This run uses the IHP SG13G2 PDK with a modified .lib file. The gates' delay, capacitance and power values were changed, so the results differ from those of the original IHP SG13G2. The other PDK files (.lef, .gds, wire RC) are unchanged.

### config.mk
export PLATFORM = ihp-sg13g2
export DESIGN_NAME = io_port_unit
export DESIGN_NICKNAME = d
export VERILOG_FILES = /design/src/rtl/io_port_unit.sv
export SDC_FILE = /design/constraint.sdc
export NUM_CORES = 1
export LEC_CHECK = 0
export ABC_AREA = 1
export BUFFER_PORTS_ARGS = -buffer_cell sg13g2_buf_2
export CAP_MARGIN = 20
export CORE_MARGIN = 20
export CORE_UTILIZATION = 44
export CTS_CLUSTER_DIAMETER = 40
export DETAILED_ROUTE_END_ITERATION = 8
export GPL_TIMING_DRIVEN = 0
export LIB_FILES = /design/modified/sg13g2_stdcell_typ_1p20V_25C.lib
export PLACE_DENSITY_LB_ADDON = 0.2
export SLEW_MARGIN = 20
export SYNTH_ARGS = -nofsm -noshare
export SYNTH_HDL_FRONTEND = slang
export SYNTH_SLANG_ARGS = --single-unit
### constraint.sdc
create_clock -name clock -period 3.5 [get_ports clock]
set_input_delay 0.35 -clock clock [delete_from_list [all_inputs] [get_ports clock]]
set_output_delay 0.35 -clock clock [all_outputs]
set_load 0.01 [all_outputs]
### src/rtl/io_port_unit.sv
// io_port_unit: CPU side of the In/Out instructions (switch input with operator
//   handshake via a debounced enter button, latched 7-segment display value).
// Latency: Out -> displayValue/outStrobe 1 cycle; press pulse -> inWrite 1 cycle;
//   physical button edge -> press pulse DEBOUNCE_CYCLES+2..+3 cycles.
// Backpressure: stall holds the PC on an In (combinationally in the decode cycle,
//   registered while waiting) until the captured value is written back.
//
// Ports:
//   clock, reset (async, active-low)
//   opcode, halt, outData     - decode/operand inputs from the core
//   switches, enterButton     - asynchronous board inputs
//   inData, inWrite           - writeback value and its one-cycle valid
//   stall                     - freeze PC/pipeline
//   displayValue, outStrobe   - display register and its update pulse
//   waitingInput              - LED: core is blocked on an In
//
// Build option: define IO_PORT_SIGN_EXTEND_EN to sign-extend the switch value
// into inData; by default it is zero-extended.

module io_port_unit #(
  parameter int DATA_WIDTH      = 32,
  parameter int SWITCH_WIDTH    = 16,
  parameter int DISPLAY_WIDTH   = 16,
  parameter int DEBOUNCE_CYCLES = 50000
) (
  input  logic                     clock,
  input  logic                     reset,
  input  logic [5:0]               opcode,
  input  logic                     halt,
  input  logic [DATA_WIDTH-1:0]    outData,
  input  logic [SWITCH_WIDTH-1:0]  switches,
  input  logic                     enterButton,
  output logic [DATA_WIDTH-1:0]    inData,
  output logic                     inWrite,
  output logic                     stall,
  output logic [DISPLAY_WIDTH-1:0] displayValue,
  output logic                     outStrobe,
  output logic                     waitingInput
);

  localparam logic [5:0] OP_IN  = 6'b011011;
  localparam logic [5:0] OP_OUT = 6'b011100;

  localparam int CNT_W = (DEBOUNCE_CYCLES > 1) ? $clog2(DEBOUNCE_CYCLES) : 1;
  localparam logic [CNT_W-1:0] CNT_LAST = CNT_W'(DEBOUNCE_CYCLES - 1);

  typedef enum logic [1:0] {
    IDLE    = 2'd0,
    WAIT_IN = 2'd1,
    CAPTURE = 2'd2
  } state_t;

  // ---------------------------------------------------------------------------
  // Button path: synchronizer -> debounce -> rising-edge press pulse
  // ---------------------------------------------------------------------------
  logic             btn_sync1_q, btn_sync2_q;
  logic             btn_acc_q;
  logic [CNT_W-1:0] deb_cnt_q;
  logic             press_q;

  // The counter measures how long the synchronized level has disagreed with the
  // accepted level; any bounce back to agreement restarts the measurement.
  always_ff @(posedge clock or negedge reset) begin
    if (!reset) begin
      btn_sync1_q <= 1'b0;
      btn_sync2_q <= 1'b0;
      btn_acc_q   <= 1'b0;
      deb_cnt_q   <= '0;
      press_q     <= 1'b0;
    end else begin
      btn_sync1_q <= enterButton;
      btn_sync2_q <= btn_sync1_q;
      press_q     <= 1'b0;
      if (btn_sync2_q == btn_acc_q) begin
        deb_cnt_q <= '0;
      end else if (deb_cnt_q == CNT_LAST) begin
        btn_acc_q <= btn_sync2_q;
        deb_cnt_q <= '0;
        press_q   <= btn_sync2_q;
      end else begin
        deb_cnt_q <= deb_cnt_q + 1'b1;
      end
    end
  end

  // ---------------------------------------------------------------------------
  // Switch synchronizer and writeback extension
  // ---------------------------------------------------------------------------
  logic [SWITCH_WIDTH-1:0] sw_sync1_q, sw_sync2_q;
  logic [DATA_WIDTH-1:0]   in_data_d;

  always_ff @(posedge clock or negedge reset) begin
    if (!reset) begin
      sw_sync1_q <= '0;
      sw_sync2_q <= '0;
    end else begin
      sw_sync1_q <= switches;
      sw_sync2_q <= sw_sync1_q;
    end
  end

  always_comb begin
    in_data_d = DATA_WIDTH'(sw_sync2_q);
`ifdef IO_PORT_SIGN_EXTEND_EN
    for (int i = SWITCH_WIDTH; i < DATA_WIDTH; i++) begin
      in_data_d[i] = sw_sync2_q[SWITCH_WIDTH-1];
    end
`else
`endif
  end

  // ---------------------------------------------------------------------------
  // Control FSM with registered outputs
  // ---------------------------------------------------------------------------
  state_t                   state_q;
  logic [DATA_WIDTH-1:0]    in_data_q;
  logic                     in_write_q;
  logic                     stall_q;
  logic                     waiting_q;
  logic [DISPLAY_WIDTH-1:0] display_q;
  logic                     out_strobe_q;

  always_ff @(posedge clock or negedge reset) begin
    if (!reset) begin
      state_q      <= IDLE;
      in_data_q    <= '0;
      in_write_q   <= 1'b0;
      stall_q      <= 1'b0;
      waiting_q    <= 1'b0;
      display_q    <= '0;
      out_strobe_q <= 1'b0;
    end else begin
      in_write_q   <= 1'b0;
      out_strobe_q <= 1'b0;
      case (state_q)
        IDLE: begin
          if (!halt) begin
            if (opcode == OP_IN) begin
              state_q   <= WAIT_IN;
              stall_q   <= 1'b1;
              waiting_q <= 1'b1;
            end else if (opcode == OP_OUT) begin
              display_q    <= outData[DISPLAY_WIDTH-1:0];
              out_strobe_q <= 1'b1;
            end
          end
        end
        // Only presses generated while here count: a press pulse seen in IDLE
        // is simply dropped, and a button held at entry produces no new pulse.
        WAIT_IN: begin
          if (press_q) begin
            in_data_q  <= in_data_d;
            in_write_q <= 1'b1;
            stall_q    <= 1'b0;
            waiting_q  <= 1'b0;
            state_q    <= CAPTURE;
          end
        end
        CAPTURE: begin
          state_q <= IDLE;
        end
        default: begin
          state_q <= IDLE;
        end
      endcase
    end
  end

  // The decode-cycle term keeps the PC from advancing past an In before the
  // registered stall takes over; it is masked while reset is asserted.
  logic in_decode;
  assign in_decode = reset && (state_q == IDLE) && !halt && (opcode == OP_IN);

  assign stall        = stall_q | in_decode;
  assign inData       = in_data_q;
  assign inWrite      = in_write_q;
  assign displayValue = display_q;
  assign outStrobe    = out_strobe_q;
  assign waitingInput = waiting_q;

  // Upper operand bits above the display width are intentionally ignored.
  logic unused_out_bits;
  assign unused_out_bits = ^outData;

endmodule

### ihp-sg13g2_excerpts/config.mk
# From ihp-sg13g2/config.mk (excerpt)
# A value set with ?= is a default, which the design's own settings replace.
export DONT_USE_CELLS += \
sg13g2_lgcp_1 \
sg13g2_sighold \
sg13g2_slgcp_1 \
sg13g2_dfrbp_2
export CORE_MARGIN ?= 17.5
export PLACE_DENSITY ?= 0.65
export MIN_ROUTING_LAYER    ?= Metal2
export MAX_ROUTING_LAYER    ?= Metal5
### ihp-sg13g2_excerpts/tech.lef
# From ihp-sg13g2/lef/sg13g2_tech.lef (excerpt)
LAYER Metal2
  TYPE ROUTING ;
  DIRECTION VERTICAL ;
  PITCH 0.48 ;
  WIDTH 0.20 ;
END Metal2
LAYER Metal3
  TYPE ROUTING ;
  DIRECTION HORIZONTAL ;
  PITCH 0.42 ;
  WIDTH 0.20 ;
END Metal3
LAYER Metal4
  TYPE ROUTING ;
  DIRECTION VERTICAL ;
  PITCH 0.48 ;
  WIDTH 0.20 ;
END Metal4
LAYER Metal5
  TYPE ROUTING ;
  DIRECTION HORIZONTAL ;
  PITCH 0.42 ;
  WIDTH 0.20 ;
END Metal5
# From ihp-sg13g2/lef/sg13g2_stdcell.lef (excerpt)
SITE CoreSite
  CLASS CORE ;
  SIZE 0.48 BY 3.78 ;
END CoreSite
### ihp-sg13g2_excerpts/setRC.tcl
# From ihp-sg13g2/setRC.tcl (excerpt)
# Resistance in kohm and capacitance in pF, per um of wire. Final timing uses extracted values instead.
set_layer_rc -layer Metal2 -resistance 2.53519E-03 -capacitance 1.69121E-04
set_layer_rc -layer Metal3 -resistance 1.54329E-03 -capacitance 1.82832E-04
set_layer_rc -layer Metal4 -resistance 6.31424E-04 -capacitance 1.66454E-04
set_layer_rc -layer Metal5 -resistance 6.84051E-04 -capacitance 8.57431E-05
set_wire_rc -signal -resistance 2.07259E-03 -capacitance 1.73072E-04
set_wire_rc -clock -resistance 2.48603E-03 -capacitance 1.44812E-04
### ihp-sg13g2_excerpts/modified/cells.lib
/* modified .lib (not the original values) */
/* An excerpt, not the whole library; the values are the modified ones that the flow read. Cells:
   for some kinds of gate, the type with the most total area after synthesis of the first run. It
   also covers part of the worst setup path after layout of the first run. Some of that path's arcs
   have their delay table, with only the index points near the path's slews and loads. Further
   tables are examples, with their first few index points only. Other cells, attributes and tables
   are omitted. */
/* /design/modified/sg13g2_stdcell_typ_1p20V_25C.lib (modified) */
library (sg13g2_stdcell_typ_1p20V_25C) {
  delay_model : table_lookup;
  capacitive_load_unit (1,pf);
  leakage_power_unit : "1pW";
  time_unit : "1ns";
  voltage_unit : "1V";
  nom_voltage : 1.2;
  power_lut_template (POWER_7x7ds1) {
    variable_1 : input_transition_time;
    variable_2 : total_output_net_capacitance;
  }
  lu_table_template (TIMING_DELAY_7x7ds1) {
    variable_1 : input_net_transition;
    variable_2 : total_output_net_capacitance;
  }
  power_lut_template (passive_POWER_7x1ds1) {
    variable_1 : input_transition_time;
  }
  cell (sg13g2_a21oi_1) {
    area : 9.072;
    cell_leakage_power : 156.833;
    pin (Y) {
      direction : "output";
      function : "!((A1*A2)+B1)";
      timing () {
        related_pin : "A1";
        timing_sense : negative_unate;
        timing_type : combinational;
        cell_rise (TIMING_DELAY_7x7ds1) {
          index_1 ("0.0186, 0.0966");
          index_2 ("0.001, 0.0234, 0.039");
          values ( \
            "0.0384664, 0.146536, 0.220364", \
            "0.0595712, 0.173153, 0.247328" \
          );
        }
      }
    }
    pin (A1) {
      direction : "input";
      capacitance : 0.00373726;
      rise_capacitance : 0.00370254;
      fall_capacitance : 0.00377198;
    }
    pin (A2) {
      direction : "input";
      capacitance : 0.00378137;
      rise_capacitance : 0.00383882;
      fall_capacitance : 0.00372392;
    }
    pin (B1) {
      direction : "input";
      capacitance : 0.00356908;
      rise_capacitance : 0.00365651;
      fall_capacitance : 0.00348166;
    }
  }
  cell (sg13g2_and2_1) {
    area : 9.072;
    cell_leakage_power : 205.039;
    pin (X) {
      direction : "output";
      function : "(A*B)";
      timing () {
        related_pin : "A";
        timing_sense : positive_unate;
        timing_type : combinational;
        cell_rise (TIMING_DELAY_7x7ds1) {
          index_1 ("0.0186, 0.0966, 0.174");
          index_2 ("0.001, 0.0234");
          values ( \
            "0.0590048, 0.120223", \
            "0.0876536, 0.149738", \
            "0.106454, 0.169274" \
          );
        }
      }
    }
    pin (A) {
      direction : "input";
      capacitance : 0.00251713;
      rise_capacitance : 0.00251893;
      fall_capacitance : 0.00251533;
    }
    pin (B) {
      direction : "input";
      capacitance : 0.00251076;
      rise_capacitance : 0.0025636;
      fall_capacitance : 0.00245791;
    }
  }
  cell (sg13g2_buf_1) {
    area : 7.2576;
    cell_leakage_power : 229.459;
    pin (X) {
      direction : "output";
      function : "A";
      timing () {
        related_pin : "A";
        timing_sense : positive_unate;
        timing_type : combinational;
        cell_rise (TIMING_DELAY_7x7ds1) {
          index_1 ("0.0186, 0.0966, 0.174, 0.3294");
          index_2 ("0.0234, 0.039, 0.0648, 0.108");
          values ( \
            "0.162594, 0.224036, 0.325455, 0.494866", \
            "0.210411, 0.271954, 0.373213, 0.542884", \
            "0.240798, 0.302224, 0.403653, 0.573097", \
            "0.285813, 0.347122, 0.448094, 0.617339" \
          );
        }
      }
    }
    pin (A) {
      direction : "input";
      capacitance : 0.002535;
      rise_capacitance : 0.00256786;
      fall_capacitance : 0.00250214;
    }
  }
  cell (sg13g2_buf_2) {
    area : 9.072;
    pin (X) {
      direction : "output";
      function : "A";
      timing () {
        related_pin : "A";
        timing_sense : positive_unate;
        timing_type : combinational;
        cell_rise (TIMING_DELAY_7x7ds1) {
          index_1 ("0.0186, 0.0966");
          index_2 ("0.001, 0.0468, 0.078");
          values ( \
            "0.0790563, 0.177945, 0.239653", \
            "0.131847, 0.232259, 0.2939" \
          );
        }
      }
    }
    pin (A) {
      direction : "input";
      capacitance : 0.00293357;
      rise_capacitance : 0.00298256;
      fall_capacitance : 0.00288458;
    }
  }
  cell (sg13g2_dfrbpq_1) {
    area : 48.9888;
    cell_leakage_power : 520.726;
    pin (Q) {
      direction : "output";
      function : "IQ";
      timing () {
        related_pin : "CLK";
        timing_sense : non_unate;
        timing_type : rising_edge;
        cell_rise (TIMING_DELAY_7x7ds1) {
          index_1 ("0.0186, 0.0966");
          index_2 ("0.001, 0.0234, 0.039");
          values ( \
            "0.148496, 0.210478, 0.251628", \
            "0.184189, 0.246717, 0.287977" \
          );
        }
      }
    }
    pin (CLK) {
      direction : "input";
      capacitance : 0.00276968;
      rise_capacitance : 0.00296935;
      fall_capacitance : 0.00253673;
      internal_power () {
        rise_power (passive_POWER_7x1ds1) {
          index_1 ("0.0186, 0.0966");
          values ( \
            "0.00574434, 0.00554346" \
          );
        }
      }
    }
    pin (D) {
      direction : "input";
      capacitance : 0.00141962;
      rise_capacitance : 0.00140953;
      fall_capacitance : 0.00142972;
    }
    pin (RESET_B) {
      direction : "input";
      capacitance : 0.00508666;
      rise_capacitance : 0.00509659;
      fall_capacitance : 0.00507838;
    }
    ff (IQ,IQN) {
      clear : "RESET_B'";
      clocked_on : "CLK";
      next_state : "D";
    }
  }
  cell (sg13g2_inv_1) {
    area : 5.4432;
    cell_leakage_power : 132.937;
    pin (Y) {
      direction : "output";
      function : "!(A)";
      timing () {
        related_pin : "A";
        timing_sense : negative_unate;
        timing_type : combinational;
        cell_rise (TIMING_DELAY_7x7ds1) {
          index_1 ("0.0186, 0.0966");
          index_2 ("0.001, 0.0234");
          values ( \
            "0.0211816, 0.0874438", \
            "0.0410284, 0.1312" \
          );
        }
      }
    }
    pin (A) {
      direction : "input";
      capacitance : 0.00318287;
      rise_capacitance : 0.00324031;
      fall_capacitance : 0.00312544;
    }
  }
  cell (sg13g2_mux2_1) {
    area : 18.144;
    cell_leakage_power : 433.557;
    pin (X) {
      direction : "output";
      function : "(!S*A0)+(S*A1)";
      timing () {
        related_pin : "A0";
        timing_sense : positive_unate;
        timing_type : combinational;
        cell_rise (TIMING_DELAY_7x7ds1) {
          index_1 ("0.0186, 0.0966");
          index_2 ("0.001, 0.0234");
          values ( \
            "0.106535, 0.201764", \
            "0.154424, 0.250102" \
          );
        }
      }
      internal_power () {
        related_pin : "S";
        rise_power (POWER_7x7ds1) {
          index_1 ("0.0186, 0.0966, 0.174");
          index_2 ("0.001, 0.0234, 0.039");
          values ( \
            "0.00798756, 0.00832249, 0.00834669", \
            "0.00790718, 0.00822512, 0.00827651", \
            "0.00787972, 0.00813536, 0.00818957" \
          );
        }
      }
    }
    pin (A0) {
      direction : "input";
      capacitance : 0.0040318;
      rise_capacitance : 0.00409336;
      fall_capacitance : 0.00397022;
    }
    pin (A1) {
      direction : "input";
      capacitance : 0.00418268;
      rise_capacitance : 0.00424401;
      fall_capacitance : 0.00412136;
    }
    pin (S) {
      direction : "input";
      capacitance : 0.00732295;
      rise_capacitance : 0.00739006;
      fall_capacitance : 0.00725584;
    }
  }
  cell (sg13g2_nand2_1) {
    area : 7.2576;
    cell_leakage_power : 166.553;
    pin (Y) {
      direction : "output";
      function : "!(A*B)";
    }
    pin (A) {
      direction : "input";
      capacitance : 0.00349198;
      rise_capacitance : 0.00354244;
      fall_capacitance : 0.00344151;
    }
    pin (B) {
      direction : "input";
      capacitance : 0.00360353;
      rise_capacitance : 0.0037462;
      fall_capacitance : 0.00346084;
    }
  }
  cell (sg13g2_nand2b_1) {
    area : 9.072;
    pin (Y) {
      direction : "output";
      function : "!(!A_N*B)";
      timing () {
        related_pin : "B";
        timing_sense : negative_unate;
        timing_type : combinational;
        cell_rise (TIMING_DELAY_7x7ds1) {
          index_1 ("0.0186, 0.0966, 0.174");
          index_2 ("0.001, 0.0234, 0.039");
          values ( \
            "0.0295571, 0.102251, 0.151319", \
            "0.0591433, 0.151226, 0.201514", \
            "0.0747757, 0.190381, 0.246281" \
          );
        }
      }
    }
    pin (A_N) {
      direction : "input";
      capacitance : 0.00271304;
      rise_capacitance : 0.00274924;
      fall_capacitance : 0.00267683;
    }
    pin (B) {
      direction : "input";
      capacitance : 0.0036607;
      rise_capacitance : 0.00380389;
      fall_capacitance : 0.00351752;
    }
  }
  cell (sg13g2_nand4_1) {
    area : 10.8864;
    pin (Y) {
      direction : "output";
      function : "!(A*B*C*D)";
      timing () {
        related_pin : "B";
        timing_sense : negative_unate;
        timing_type : combinational;
        cell_fall (TIMING_DELAY_7x7ds1) {
          index_1 ("0.0966, 0.174, 0.3294");
          index_2 ("0.001, 0.0234, 0.039");
          values ( \
            "0.109728, 0.317784, 0.4567", \
            "0.130556, 0.352102, 0.492039", \
            "0.16065, 0.414516, 0.560294" \
          );
        }
      }
    }
    pin (A) {
      direction : "input";
      capacitance : 0.00347395;
      rise_capacitance : 0.00351199;
      fall_capacitance : 0.00343589;
    }
    pin (B) {
      direction : "input";
      capacitance : 0.00364251;
      rise_capacitance : 0.00375945;
      fall_capacitance : 0.00352556;
    }
    pin (C) {
      direction : "input";
      capacitance : 0.00366517;
      rise_capacitance : 0.00379749;
      fall_capacitance : 0.00353286;
    }
    pin (D) {
      direction : "input";
      capacitance : 0.0036292;
      rise_capacitance : 0.00377674;
      fall_capacitance : 0.00348168;
    }
  }
  cell (sg13g2_nor3_1) {
    area : 9.072;
    cell_leakage_power : 98.8875;
    pin (Y) {
      direction : "output";
      function : "!(A+B+C)";
      timing () {
        related_pin : "A";
        timing_sense : negative_unate;
        timing_type : combinational;
        cell_rise (TIMING_DELAY_7x7ds1) {
          index_1 ("0.0186, 0.0966");
          index_2 ("0.001, 0.0234, 0.039");
          values ( \
            "0.0729283, 0.261822, 0.391535", \
            "0.097223, 0.287835, 0.417954" \
          );
        }
      }
      internal_power () {
        related_pin : "C";
        rise_power (POWER_7x7ds1) {
          index_1 ("0.0186, 0.0966");
          index_2 ("0.001, 0.0234, 0.039");
          values ( \
            "0.00180272, 0.00200102, 0.00199711", \
            "0.0017208, 0.00187082, 0.00187998" \
          );
        }
      }
    }
    pin (A) {
      direction : "input";
      capacitance : 0.00289054;
      rise_capacitance : 0.00285132;
      fall_capacitance : 0.00292975;
    }
    pin (B) {
      direction : "input";
      capacitance : 0.00290137;
      rise_capacitance : 0.00289214;
      fall_capacitance : 0.0029106;
    }
    pin (C) {
      direction : "input";
      capacitance : 0.00278281;
      rise_capacitance : 0.00285713;
      fall_capacitance : 0.00270849;
    }
  }
  cell (sg13g2_o21ai_1) {
    area : 9.072;
    cell_leakage_power : 138.038;
    pin (Y) {
      direction : "output";
      function : "!((A1+A2)*B1)";
      timing () {
        related_pin : "A1";
        timing_sense : negative_unate;
        timing_type : combinational;
        cell_rise (TIMING_DELAY_7x7ds1) {
          index_1 ("0.0186, 0.0966");
          index_2 ("0.001, 0.0234, 0.039");
          values ( \
            "0.0521364, 0.174429, 0.258168", \
            "0.0743717, 0.199705, 0.283664" \
          );
        }
      }
    }
    pin (A1) {
      direction : "input";
      capacitance : 0.00401214;
      rise_capacitance : 0.00412237;
      fall_capacitance : 0.00390191;
    }
    pin (A2) {
      direction : "input";
      capacitance : 0.00397531;
      rise_capacitance : 0.00419777;
      fall_capacitance : 0.00375286;
    }
    pin (B1) {
      direction : "input";
      capacitance : 0.00381946;
      rise_capacitance : 0.00392655;
      fall_capacitance : 0.00371237;
    }
  }
  cell (sg13g2_tielo) {
    area : 7.2576;
    cell_leakage_power : 82.1442;
    pin (L_LO) {
      direction : "output";
      function : "0";
    }
  }
  cell (sg13g2_xor2_1) {
    area : 14.5152;
    cell_leakage_power : 330.822;
    pin (X) {
      direction : "output";
      function : "(A^B)";
      timing () {
        related_pin : "A";
        timing_sense : non_unate;
        timing_type : combinational;
        cell_rise (TIMING_DELAY_7x7ds1) {
          index_1 ("0.0186, 0.0966, 0.174");
          index_2 ("0.001, 0.0234");
          values ( \
            "0.0475682, 0.15444", \
            "0.0707451, 0.181251", \
            "0.0849285, 0.20382" \
          );
        }
      }
    }
    pin (A) {
      direction : "input";
      capacitance : 0.00804338;
      rise_capacitance : 0.00813911;
      fall_capacitance : 0.00794763;
    }
    pin (B) {
      direction : "input";
      capacitance : 0.00718985;
      rise_capacitance : 0.00730348;
      fall_capacitance : 0.00707623;
    }
  }
}
Results with the modified .lib:
Use of the excerpt's cells after synthesis of the first run
{"lib_cell": "dfrbpq_1", "n": 89, "area_um2": 4360.0}
{"lib_cell": "mux2_1", "n": 32, "area_um2": 580.6}
{"lib_cell": "nor3_1", "n": 18, "area_um2": 163.3}
{"lib_cell": "inv_1", "n": 23, "area_um2": 125.2}
{"lib_cell": "buf_1", "n": 16, "area_um2": 116.1}
{"lib_cell": "nand2_1", "n": 7, "area_um2": 50.8}
{"lib_cell": "o21ai_1", "n": 4, "area_um2": 36.3}
{"lib_cell": "nand4_1", "n": 2, "area_um2": 21.8}
{"lib_cell": "a21oi_1", "n": 2, "area_um2": 18.1}
{"lib_cell": "and2_1", "n": 2, "area_um2": 18.1}
{"lib_cell": "buf_2", "n": 2, "area_um2": 18.1}
{"lib_cell": "nand2b_1", "n": 2, "area_um2": 18.1}
{"lib_cell": "xor2_1", "n": 1, "area_um2": 14.5}
{"lib_cell": "tielo", "n": 1, "area_um2": 7.3}
{"lib_cell": "other types (10)", "n": 40, "area_um2": 399.2}
{"lib_cell": "all cells", "n": 241, "area_um2": 5947.6}

Worst setup path after layout of the first run, arc by arc
With extracted wires. A load is pins plus wire; the timer also models wire resistance, so a delay can differ from the table's value at that load.
{"block": "layout_launch", "path_kind": "input to output", "input_arrival_ns": 0.3500}
{"lib_cell": "buf_2", "arc": "A to X", "edges": "rise to rise", "wire_delay_in_ns": 0.0001, "input_slew_ns": 0.0002, "load_pF": 0.0177, "arc_delay_ns": 0.1023}
{"lib_cell": "buf_1", "arc": "A to X", "edges": "rise to rise", "wire_delay_in_ns": 0.0002, "input_slew_ns": 0.0640, "load_pF": 0.0236, "arc_delay_ns": 0.1909}
{"lib_cell": "buf_1", "arc": "A to X", "edges": "rise to rise", "wire_delay_in_ns": 0.0002, "input_slew_ns": 0.1444, "load_pF": 0.0475, "arc_delay_ns": 0.3240}
{"lib_cell": "nand4_1", "arc": "B to Y", "edges": "rise to fall", "wire_delay_in_ns": 0.0002, "input_slew_ns": 0.2798, "load_pF": 0.0042, "arc_delay_ns": 0.1856}
{"lib_cell": "nand2b_1", "arc": "B to Y", "edges": "fall to rise", "wire_delay_in_ns": 0.0000, "input_slew_ns": 0.1286, "load_pF": 0.0037, "arc_delay_ns": 0.0780}
{"lib_cell": "buf_2", "arc": "A to X", "edges": "rise to rise", "wire_delay_in_ns": 0.0000, "input_slew_ns": 0.0569, "load_pF": 0.0186, "arc_delay_ns": 0.1431}
{"block": "layout_capture", "arrival_time_ns": 1.3752, "required_ns": 3.1500, "slack_ns": 1.7748}

Results with the modified .lib:
==> flow_summary.ini, run 1 <==
[power]
peakVddDrop_mv = 1.76
pwr-share-seq_pct = 54.8
switching_share_pct = 21.5
power_density_mw_per_mm2 = 172
internal-power_uw = 1030
pwr-share-clk_pct = 41.4
comb_power_share_pct = 3.8
p_leak_uw = 0.574
netSwitchingPower_uw = 281

[synthesis]
synth_xor_area_share_pct = 0.244
synth_area_mm2 = 0.00595
synth_compound_area_share_pct = 0.915
synthTopCellsByArea = dfrbpq_1 (73%), mux2_1 (9.8%), nor3_1 (2.7%), nor2_1 (2.6%), inv_1 (2.1%)
yosysSeqAreaShare_pct = 73.3
syn_avg_cell_area_um2 = 24.7
yosysTopAreaCellShare_pct = 73.3
yosys.area_share.simple_pct = 10.6
synthCells = 241
synth_comb_area_leader = simple AND/OR/NAND/NOR gates
synth_cell_types = 24
synth_mux_area_share_pct = 9.76
ys_ff_latch = 89
yosys_warnings = 1
yosysTopAreaCell = dfrbpq_1

[layout]
nNetsFinal = 445
drive_above_1_share_pct = 28.1
final_cell_mix = dfrbpq_1 (89), buf_2 (86), buf_1 (34), mux2_1 (32), inv_1 (23)
area_delta_synth_final_pct = 28.1
layout_commonest_cell = dfrbpq_1
nFillCells = 665
insertedDiodeCount = 0

[routing]
detail_route.vias_per_cell = 5.17
wl_metal4_um = 64
drt_iter0_markers = 53
routed.top_layer = Metal4
routed_wl_um = 9350
wl_metal3_um = 4040
vias = 2028
drt_pass1_iterations = 4
ant_nets = 0
wire_per_inst_um = 23.9
drc = 0
wl_metal2_um = 5250

[global_routing]
grt_pass1_wl_um = 14800
grt_max_degree = 17
grt_pass1_vias = 2311
antenna_found_initial = 0
grt_usage_pct = 5.58
gr-total-overflow = 0

[die]
die_y_um = 156
ioPinCount = 110
rows = 30
n_tap_cell = 0
coreArea_mm2 = 0.0131
floorplan.die_area_mm2 = 0.0244
fp.dieW_um = 156
start_util_pct = 45.3

[critical_path]
cp_top_family = buffers and inverters
max_stage_delay_ns = 0.32
cpMaxStageDelayCell = buf_1
critPathLaunchType = input pin
cp.arrival_ns = 1.38
r2r_start = state_q[0]
cp.buffers_inverters = 4
criticalPathCategory = input pin to output port
cp.required_ns = 3.15
crit_start = reset
critPathCaptureType = output port
critPathMaxFanout = 8
path_cells = buf_2 -> buf_1 -> buf_1 -> nand4_1 -> nand2b_1 -> buf_2

[clock_tree]
cts_buffers = 17
cts_tree = built
clock-sinks = 89
clk_pin_slew_ns = 0.05
cts_buffer_depth = 2
htree_levels = 4
cts_setup_buffers = 0
clock_latency_ns = 0.52
cts-root-buf = buf_4

[timing]
drv_fanout = 1
fmax_mhz = 580
worst_pin_slew_ns = 0.377
rsz0062_at_grt = no
hold_viol = 0
setup_viol = 0
maxSlewViolCount = 0
relSlewSlack_pct = 85.0
holdWs_ns = 0.0856
period_share_pct = 49.3
fin_skew_ns = 0.00685
fin_crit_ns = 1.73
finalSetupTns_ns = 0

[status]
violations = max-fanout violations
outcome = finished, violations left

[place]
dpl.hpwl_um = 7220
place.gp.congestion = 0.534
portBuffers = 77

[min_path]
min_path_type = input pin to flip-flop
min_from = outData[8]

[flow_run]
maxCapViolCount = 0
## sequential cells by signal, summed over array words and instances, names as in the netlist, 2 cells and up
| signal | flops |
|---|---|
| sw_sync2_q | 16 |
| sw_sync1_q | 16 |
| inData | 16 |
| state_q | 2 |
| deb_cnt_q | 16 |
| displayValue | 16 |
## synthesized netlist by cell type
cell type	number
nor4_2	2
nand2_2	1
o21ai_1	4
nor2b_1	3
xor2_1	1
buf_4	1
nand2_1	7
buf_8	1
mux2_1	32
nor2_1	21
inv_1	23
nor3_2	2
nor3_1	18
nand3b_1	2
a21oi_1	2
nand3_1	4
buf_1	16
dfrbpq_1	89
buf_2	2
nand2b_1	2
tielo	1
nand4_1	2
nor4_1	3
and2_1	2
## power by group through the flow
stage	logic, uW	clock network, uW	registers [uW]
floorplan	9.59	0	728
global placement	34.8	0	730
detailed placement	39.6	0	729
CTS	49.6	559	718
global route	56.6	602	718
finish	49.4	542	718
## final cells by class
cell class | count | area (um^2) | share of cell area, %
sequential | 89 | 4360 | 57.2
clock buffer | 24 | 455 | 5.98
buffer | 20 | 172 | 2.26
inverter | 23 | 125 | 1.64
timing repair buffer | 112 | 1110 | 14.5
tie | 16 | 116 | 1.52
multi-input combinational | 108 | 1280 | 16.8
## logic make-up after synthesis
| family | count (synthesis) |
|---|---|
| compound gates | 6 |
| xor+xnor | 1 |
| buf+inv | 43 |
| flops | 89 |
| mux | 32 |
| other cells | 1 |
| simple gates | 69 |
## repair_timing
action / CTS / global route
gates resized for setup: 0 / 0
hold endpoints to repair: 17 / 0
hold buffers: 17 / 0
## layer usage
layer,vias to the layer above,GRT usage (%)
Metal5,-,0
Metal1,1142,-
Metal4,0,0
Metal2,882,13.7
Metal3,4,9.16
## stage by stage
step | utilization (%) | instances | worst slack (ns) | power [uW] | area [um^2]
after CTS | 58.1 | 392 | 1.75 | 1330 | 7620
after floorplan | - | 256 | 2.07 | 738 | 6060
after global placement | 51.5 | 333 | 0.861 | 765 | 6760
after global routing | 58.1 | 392 | 1.62 | 1380 | 7620
after detailed placement | 52.5 | 351 | 1.43 | 769 | 6890
final | 58.1 | 392 | 1.77 | 1310 | 7620
## worst paths after layout
check	end	slack (ns)	cells past startpoint
max	stall	1.77	6
min	displayValue[8]	0.09	2
max reg2reg	inData[11]	1.79	6
min reg2reg	sw_sync2_q[6]	0.19	0
max in group asynchronous	inData[1]	2.21	5
min in group asynchronous	deb_cnt_q[3]	0.25	2
Note: power is estimated with default switching activity, not from simulation.
==> inputs of run 2 (changes only) <==
- ABC_AREA: 1 -> 0
- clock period: 3.5 -> 1.63 ns (I/O delays scaled with it)
Results with the modified .lib:
==> run 2 against run 1 <==
Net effect: the flow still finishes with violations (max-fanout violations); final area rose by 6.2%; die area up 1.6%; clock power increased by 120%; first-iteration DRC count grew 64%; hold slack got worse by 0.0041 ns; sequential share of layout area down 3.3 points; combinational power increased to 4.5 times the previous value; register-to-register slack got worse by 1.6 ns; clock-buffer cell count stayed put; critical path depth rose by 3; clock skew shrank 0.00087 ns; final cell count rose by 3.3%; largest cell class unchanged; highest routed layer unchanged.
==> flow_summary.ini, run 2 <==
[clock_tree]
clock-sinks = 89
clock_latency_ns = 0.51
cts_tree = built
cts_buffer_depth = 2
htree_levels = 4
cts-root-buf = buf_4
clk_pin_slew_ns = 0.06
cts_buffers = 17
cts_setup_buffers = 0

[critical_path]
critPathMaxFanout = 8
cp.arrival_ns = 1.93
critPathCaptureType = flip-flop
r2r_start = deb_cnt_q[0]
critPathLaunchType = input pin
cp.required_ns = 2.04
crit_start = halt
criticalPathCategory = input pin to flip-flop

[die]
fp.dieW_um = 157
rows = 30
floorplan.die_area_mm2 = 0.0248
coreArea_mm2 = 0.0133
die_y_um = 157
ioPinCount = 110
start_util_pct = 45.7
n_tap_cell = 0

[place]
place.gp.congestion = 0.514
portBuffers = 77
dpl.hpwl_um = 7500
dpl.cell_count = 344

[synthesis]
syn_avg_cell_area_um2 = 26.1
post-synth-top-count-cell = dfrbpq_1
synth_commonest_cells = dfrbpq_1 (89), mux2_1 (26), nor2_1 (23)
yosysTopAreaCellShare_pct = 71.8
yosysSeqAreaShare_pct = 71.8
ys.flop_type = dfrbpq_1
synth_cell_types = 27
yosysTopAreaCell = dfrbpq_1
synth_area_mm2 = 0.00607
synthTopCellsByArea = dfrbpq_1 (72%), mux2_1 (7.8%), xnor2_1 (3.3%), nor2_1 (2.7%), mux2_2 (2.3%)
ys_ff_latch = 89
yosys_warnings = 1
synthCells = 233

[power]
netSwitchingPower_uw = 680
comb_power_share_pct = 7.3
p_leak_uw = 0.577
peakVddDrop_mv = 11.0
power_density_mw_per_mm2 = 370
total_power_uw = 3000
pwr-share-clk_pct = 39.0
switching_share_pct = 22.7
pwr-share-seq_pct = 53.7
internal-power_uw = 2320

[layout]
seq_area_mm2 = 0.00436
nFillCells = 616
nNetsFinal = 458
drive_above_1_share_pct = 29.4
area_delta_synth_final_pct = 33.2
final_cell_mix = dfrbpq_1 (89), buf_2 (88), dlygate4sd3_1 (37), buf_1 (32), mux2_1 (26)
insertedDiodeCount = 0
final_util_pct = 60.9
layout_commonest_cell = dfrbpq_1
instances_no_fill = 405
multi_input_area_mm2 = 0.00142

[routing]
drc = 0
wl_metal4_um = 64
routed_wl_um = 10200
vias = 2109
drt_pass1_iterations = 4
drt_iter0_markers = 87
routed.top_layer = Metal4
wl_metal2_um = 5800
wl_metal3_um = 4380
wire_per_inst_um = 25.3
detail_route.vias_per_cell = 5.21
ant_nets = 0

[timing]
drv_fanout = 1
period_share_pct = 93.2
setup_viol = 0
fin_skew_ns = 0.00598
hold_viol = 0
relSlewSlack_pct = 86.5
rsz0062_at_grt = no
maxSlewViolCount = 0
fin_crit_ns = 1.52
fmax_mhz = 658
worst_pin_slew_ns = 0.337

[min_path]
min_from = opcode[0]
min_path_type = input pin to flip-flop

[global_routing]
grt_max_degree = 17
grt_pass1_vias = 2356
grt_usage_pct = 5.87
gr-total-overflow = 0
antenna_found_initial = 0
grt_pass1_wl_um = 15700

[status]
violations = max-fanout violations
outcome = finished, violations left

[flow_run]
maxCapViolCount = 0
## run 2: changes by cell type in the layout (fill, tap and decap cells not counted), sizes merged, moves of 3 or more
cell and delta:
dlygate4sd3 +20, inv -14, xnor2 +14, nor3 -12, buf +3, nand2 -3, nor2b -3
## run 2: through the flow
stage               setup TNS, ns  hold slack, ns  cell area, um^2  setup WS, ns
floorplan                       0           0.174             6180         0.462
global placement           -24.60           0.174             6880        -0.571
detailed placement          -2.73           0.175             7020        -0.215
CTS                             0          0.0666             8080       0.00586
global route                    0          0.0634             8090       0.00476
finish                          0          0.0815             8090         0.111
## run 2: area by class of cell
| class | count | area share, % |
|---|---|---|
| Sequential cell | 89 | 53.9 |
| Timing Repair Buffer | 133 | 18.0 |
| Multi-Input combinational cell | 112 | 17.5 |
| Clock buffer | 24 | 5.63 |
| Buffer | 22 | 2.96 |
| Tie cell | 16 | 1.44 |
| Inverter | 9 | 0.606 |
## run 2: kinds of logic (layout without fill, tap and decap cells)
logic type	Yosys count	after routing	share of synthesized area (%)
AOI/OAI and AO/OA	5	5	0.776
xor gates and xnor gates	16	16	3.82
buffers and inverters	31	188	4.75
DFF	89	89	71.8
muxes	33	33	10.1
other	1	16	0.120
and+or+nand+nor	58	58	8.66
## run 2: final timing paths
check / slack, ns / end / cells past startpoint
hold reg to reg: 0.19 / sw_sync2_q[3] / 0
setup / recovery: 0.11 / displayValue[11] / 9
setup reg to reg: 0.15 / deb_cnt_q[11] / 6
min in group asynchronous: 0.11 / sw_sync1_q[4] / 2
max in group asynchronous: 0.47 / inData[10] / 5
hold / removal: 0.08 / outStrobe / 4
## run 2: layer usage
metal   up-vias  global-route usage, %
Metal1     1170                      -
Metal3       17                   9.30
Metal4        0                      0
Metal5        -                      0
Metal2      922                   14.8
## run 2: critical path: stages
cell	delay, ns
dlygate4sd3_1	0.52
buf_2	0.15
nor3_2	0.09
nand2b_1	0.10
nor4_2	0.13
buf_8	0.20
buf_16	0.13
buf_4	0.19
mux2_1	0.26
## run 2: power groups by stage
stage	Clock (uW)	Sequential (uW)	Combinational, uW
after global placement	0	1630	160
after detailed placement	0	1630	173
final	1170	1610	220
after floorplan	0	1640	55.4
after CTS	1200	1610	220
after global routing	1280	1610	244
## run 2: timing repair
item	CTS	global route
setup endpoints to repair	17	9
hold endpoints to repair	35	0
resized for setup	3	2
hold buffers	37	0
==> inputs of run 3 (changes only) <==
- BUFFER_PORTS_ARGS: -buffer_cell sg13g2_buf_2 -> not set
- DONT_BUFFER_PORTS: not set -> 1
Results with the modified .lib:
==> run 3 against run 2 <==
Net effect: the flow finishes with violations (negative hold slack, max-fanout violations); global-route usage fell by 0.47 points; clock skew is 0.0015 ns higher; total power down 2.8%; highest routed layer is now Metal5; utilization decreased by 5.6 points; critical path type is now flip-flop to flip-flop; first-iteration DRC count fell by 43%; wire length is 9.4% lower; sequential cell count stayed put; final area down 9.2%; fmax fell by 0.62%; clock-buffer cell count stayed put; die area unchanged.
==> flow_summary.ini, run 3 (synthesis gave the netlist of run 2 again) <==
[status]
outcome = finished, violations left
violations = negative hold slack, max-fanout violations

[clock_tree]
clk_pin_slew_ns = 0.06
htree_levels = 4
ctsHoldBuffers = 39
cts_buffer_depth = 2
cts_buffers = 17
clock-sinks = 89
cts-root-buf = buf_4
cts_tree = built
clock_latency_ns = 0.52

[timing]
fin_crit_ns = 1.53
holdWs_ns = -0.251
finalSetupTns_ns = 0
worst_pin_slew_ns = 0.288
setup_viol = 0
hold_viol = 89
rsz0062_at_grt = no
period_share_pct = 93.8
relSlewSlack_pct = 88.5
maxSlewViolCount = 0
fmax_mhz = 654
drv_fanout = 1
fin_skew_ns = 0.00744

[place]
portBuffers = 0
dpl.hpwl_um = 6190
place.gp.congestion = 0.516

[min_path]
min_path_type = input pin to async pin

[die]
ioPinCount = 110
n_tap_cell = 0
rows = 30
start_util_pct = 45.7
die_y_um = 157
fp.dieW_um = 157
floorplan.die_area_mm2 = 0.0248
coreArea_mm2 = 0.0133

[global_routing]
grt_max_degree = 91
antenna_found_initial = 0
grt_pass1_vias = 1937
gr-total-overflow = 0
metal2_usage_pct = 14.0
metal3_usage_pct = 8.25
grt_pass1_wl_um = 14300
grt_usage_pct = 5.39
grt_util_metal4_pct = 0
top_usage_layer = Metal2

[critical_path]
critPathCaptureType = flip-flop
critPathMaxFanout = 6
cp.required_ns = 2.03
cp.arrival_ns = 1.93
critPathLaunchType = flip-flop
criticalPathCategory = flip-flop to flip-flop

[routing]
wire_per_inst_um = 29.0
vias = 1763
drc = 0
ant_nets = 0
drt_iter0_markers = 50
drt_pass1_iterations = 5
routed_wl_um = 9280
detail_route.vias_per_cell = 5.51

[flow_run]
maxCapViolCount = 0

[power]
total_power_uw = 2910
peakVddDrop_mv = 6.17
p_leak_uw = 0.621
power_density_mw_per_mm2 = 396

[layout]
final_cell_mix = dfrbpq_1 (89), dlygate4sd3_1 (39), mux2_1 (26), buf_1 (24), nor2_1 (23)
layout_commonest_cell = dfrbpq_1
insertedDiodeCount = 0
area_delta_synth_final_pct = 21.0
drive_above_1_share_pct = 12.5
nNetsFinal = 373
final_util_pct = 55.3
[run 3: changes by cell type in the layout (fill, tap and decap cells not counted), sizes merged]
cell,previous run,this run
buf,142,55
dlygate4sd3,37,39
[run 3: worst paths after layout]
kind / from / endpoint / slack, ns / cells after the start
worst max-delay path: state_q[1] / outStrobe / 0.10 / 6
worst min-delay path: reset / displayValue[10] / -0.25 / 0
worst max register to register: state_q[1] / outStrobe / 0.10 / 6
worst min register to register: sw_sync1_q[13] / sw_sync2_q[13] / 0.18 / 0
max in group asynchronous: reset / sw_sync1_q[13] / 1.81 / 0
min in group clock: opcode[1] / displayValue[9] / 0.10 / 4
[run 3: per-stage QoR]
step / setup slack (ns) / cell area [um^2] / cells
detailed placement: -0.145 / 6210 / 252
finish: 0.101 / 7350 / 320
floorplan: 0.462 / 6180 / 248
global route: 0.0183 / 7350 / 320
global placement: 0.360 / 6180 / 248
CTS: 0.0248 / 7310 / 315
[run 3: report_power, final]
group	switching, uW	internal [uW]	total (uW)
Sequential	52.3	1570	1630
Combinational	40.0	74.3	114
Clock	544	628	1170
[run 3: layout make-up]
type / count / area (um^2)
tie: 16 / 116
multi-input combinational: 112 / 1420
timing repair buffer: 48 / 711
clock buffer: 24 / 455
fill: 654 / 5930
inverter: 9 / 49.0
buffer: 22 / 240
sequential: 89 / 4360
[run 3: what timing repair did]
item / in CTS / in global routing
endpoints found under the hold margin: 125 / 89
gates resized for setup: 2 / 1
setup buffers: 0 / 5
setup endpoints to repair: 10 / 9
[run 3: worst max-delay path, stage by stage, from the launching register on]
cell           delay [ns]
dfrbpq_1             0.23
nor3_2               0.13
nand2b_1             0.10
nor4_2               0.14
buf_8                0.19
buf_16               0.11
dlygate4sd3_1        0.52
[run 3: per-layer routing]
metal	wire length [um]	vias up
Metal2	5390	757
Metal4	19	2
Metal5	6	-
Metal1	-	990
Metal3	3870	14
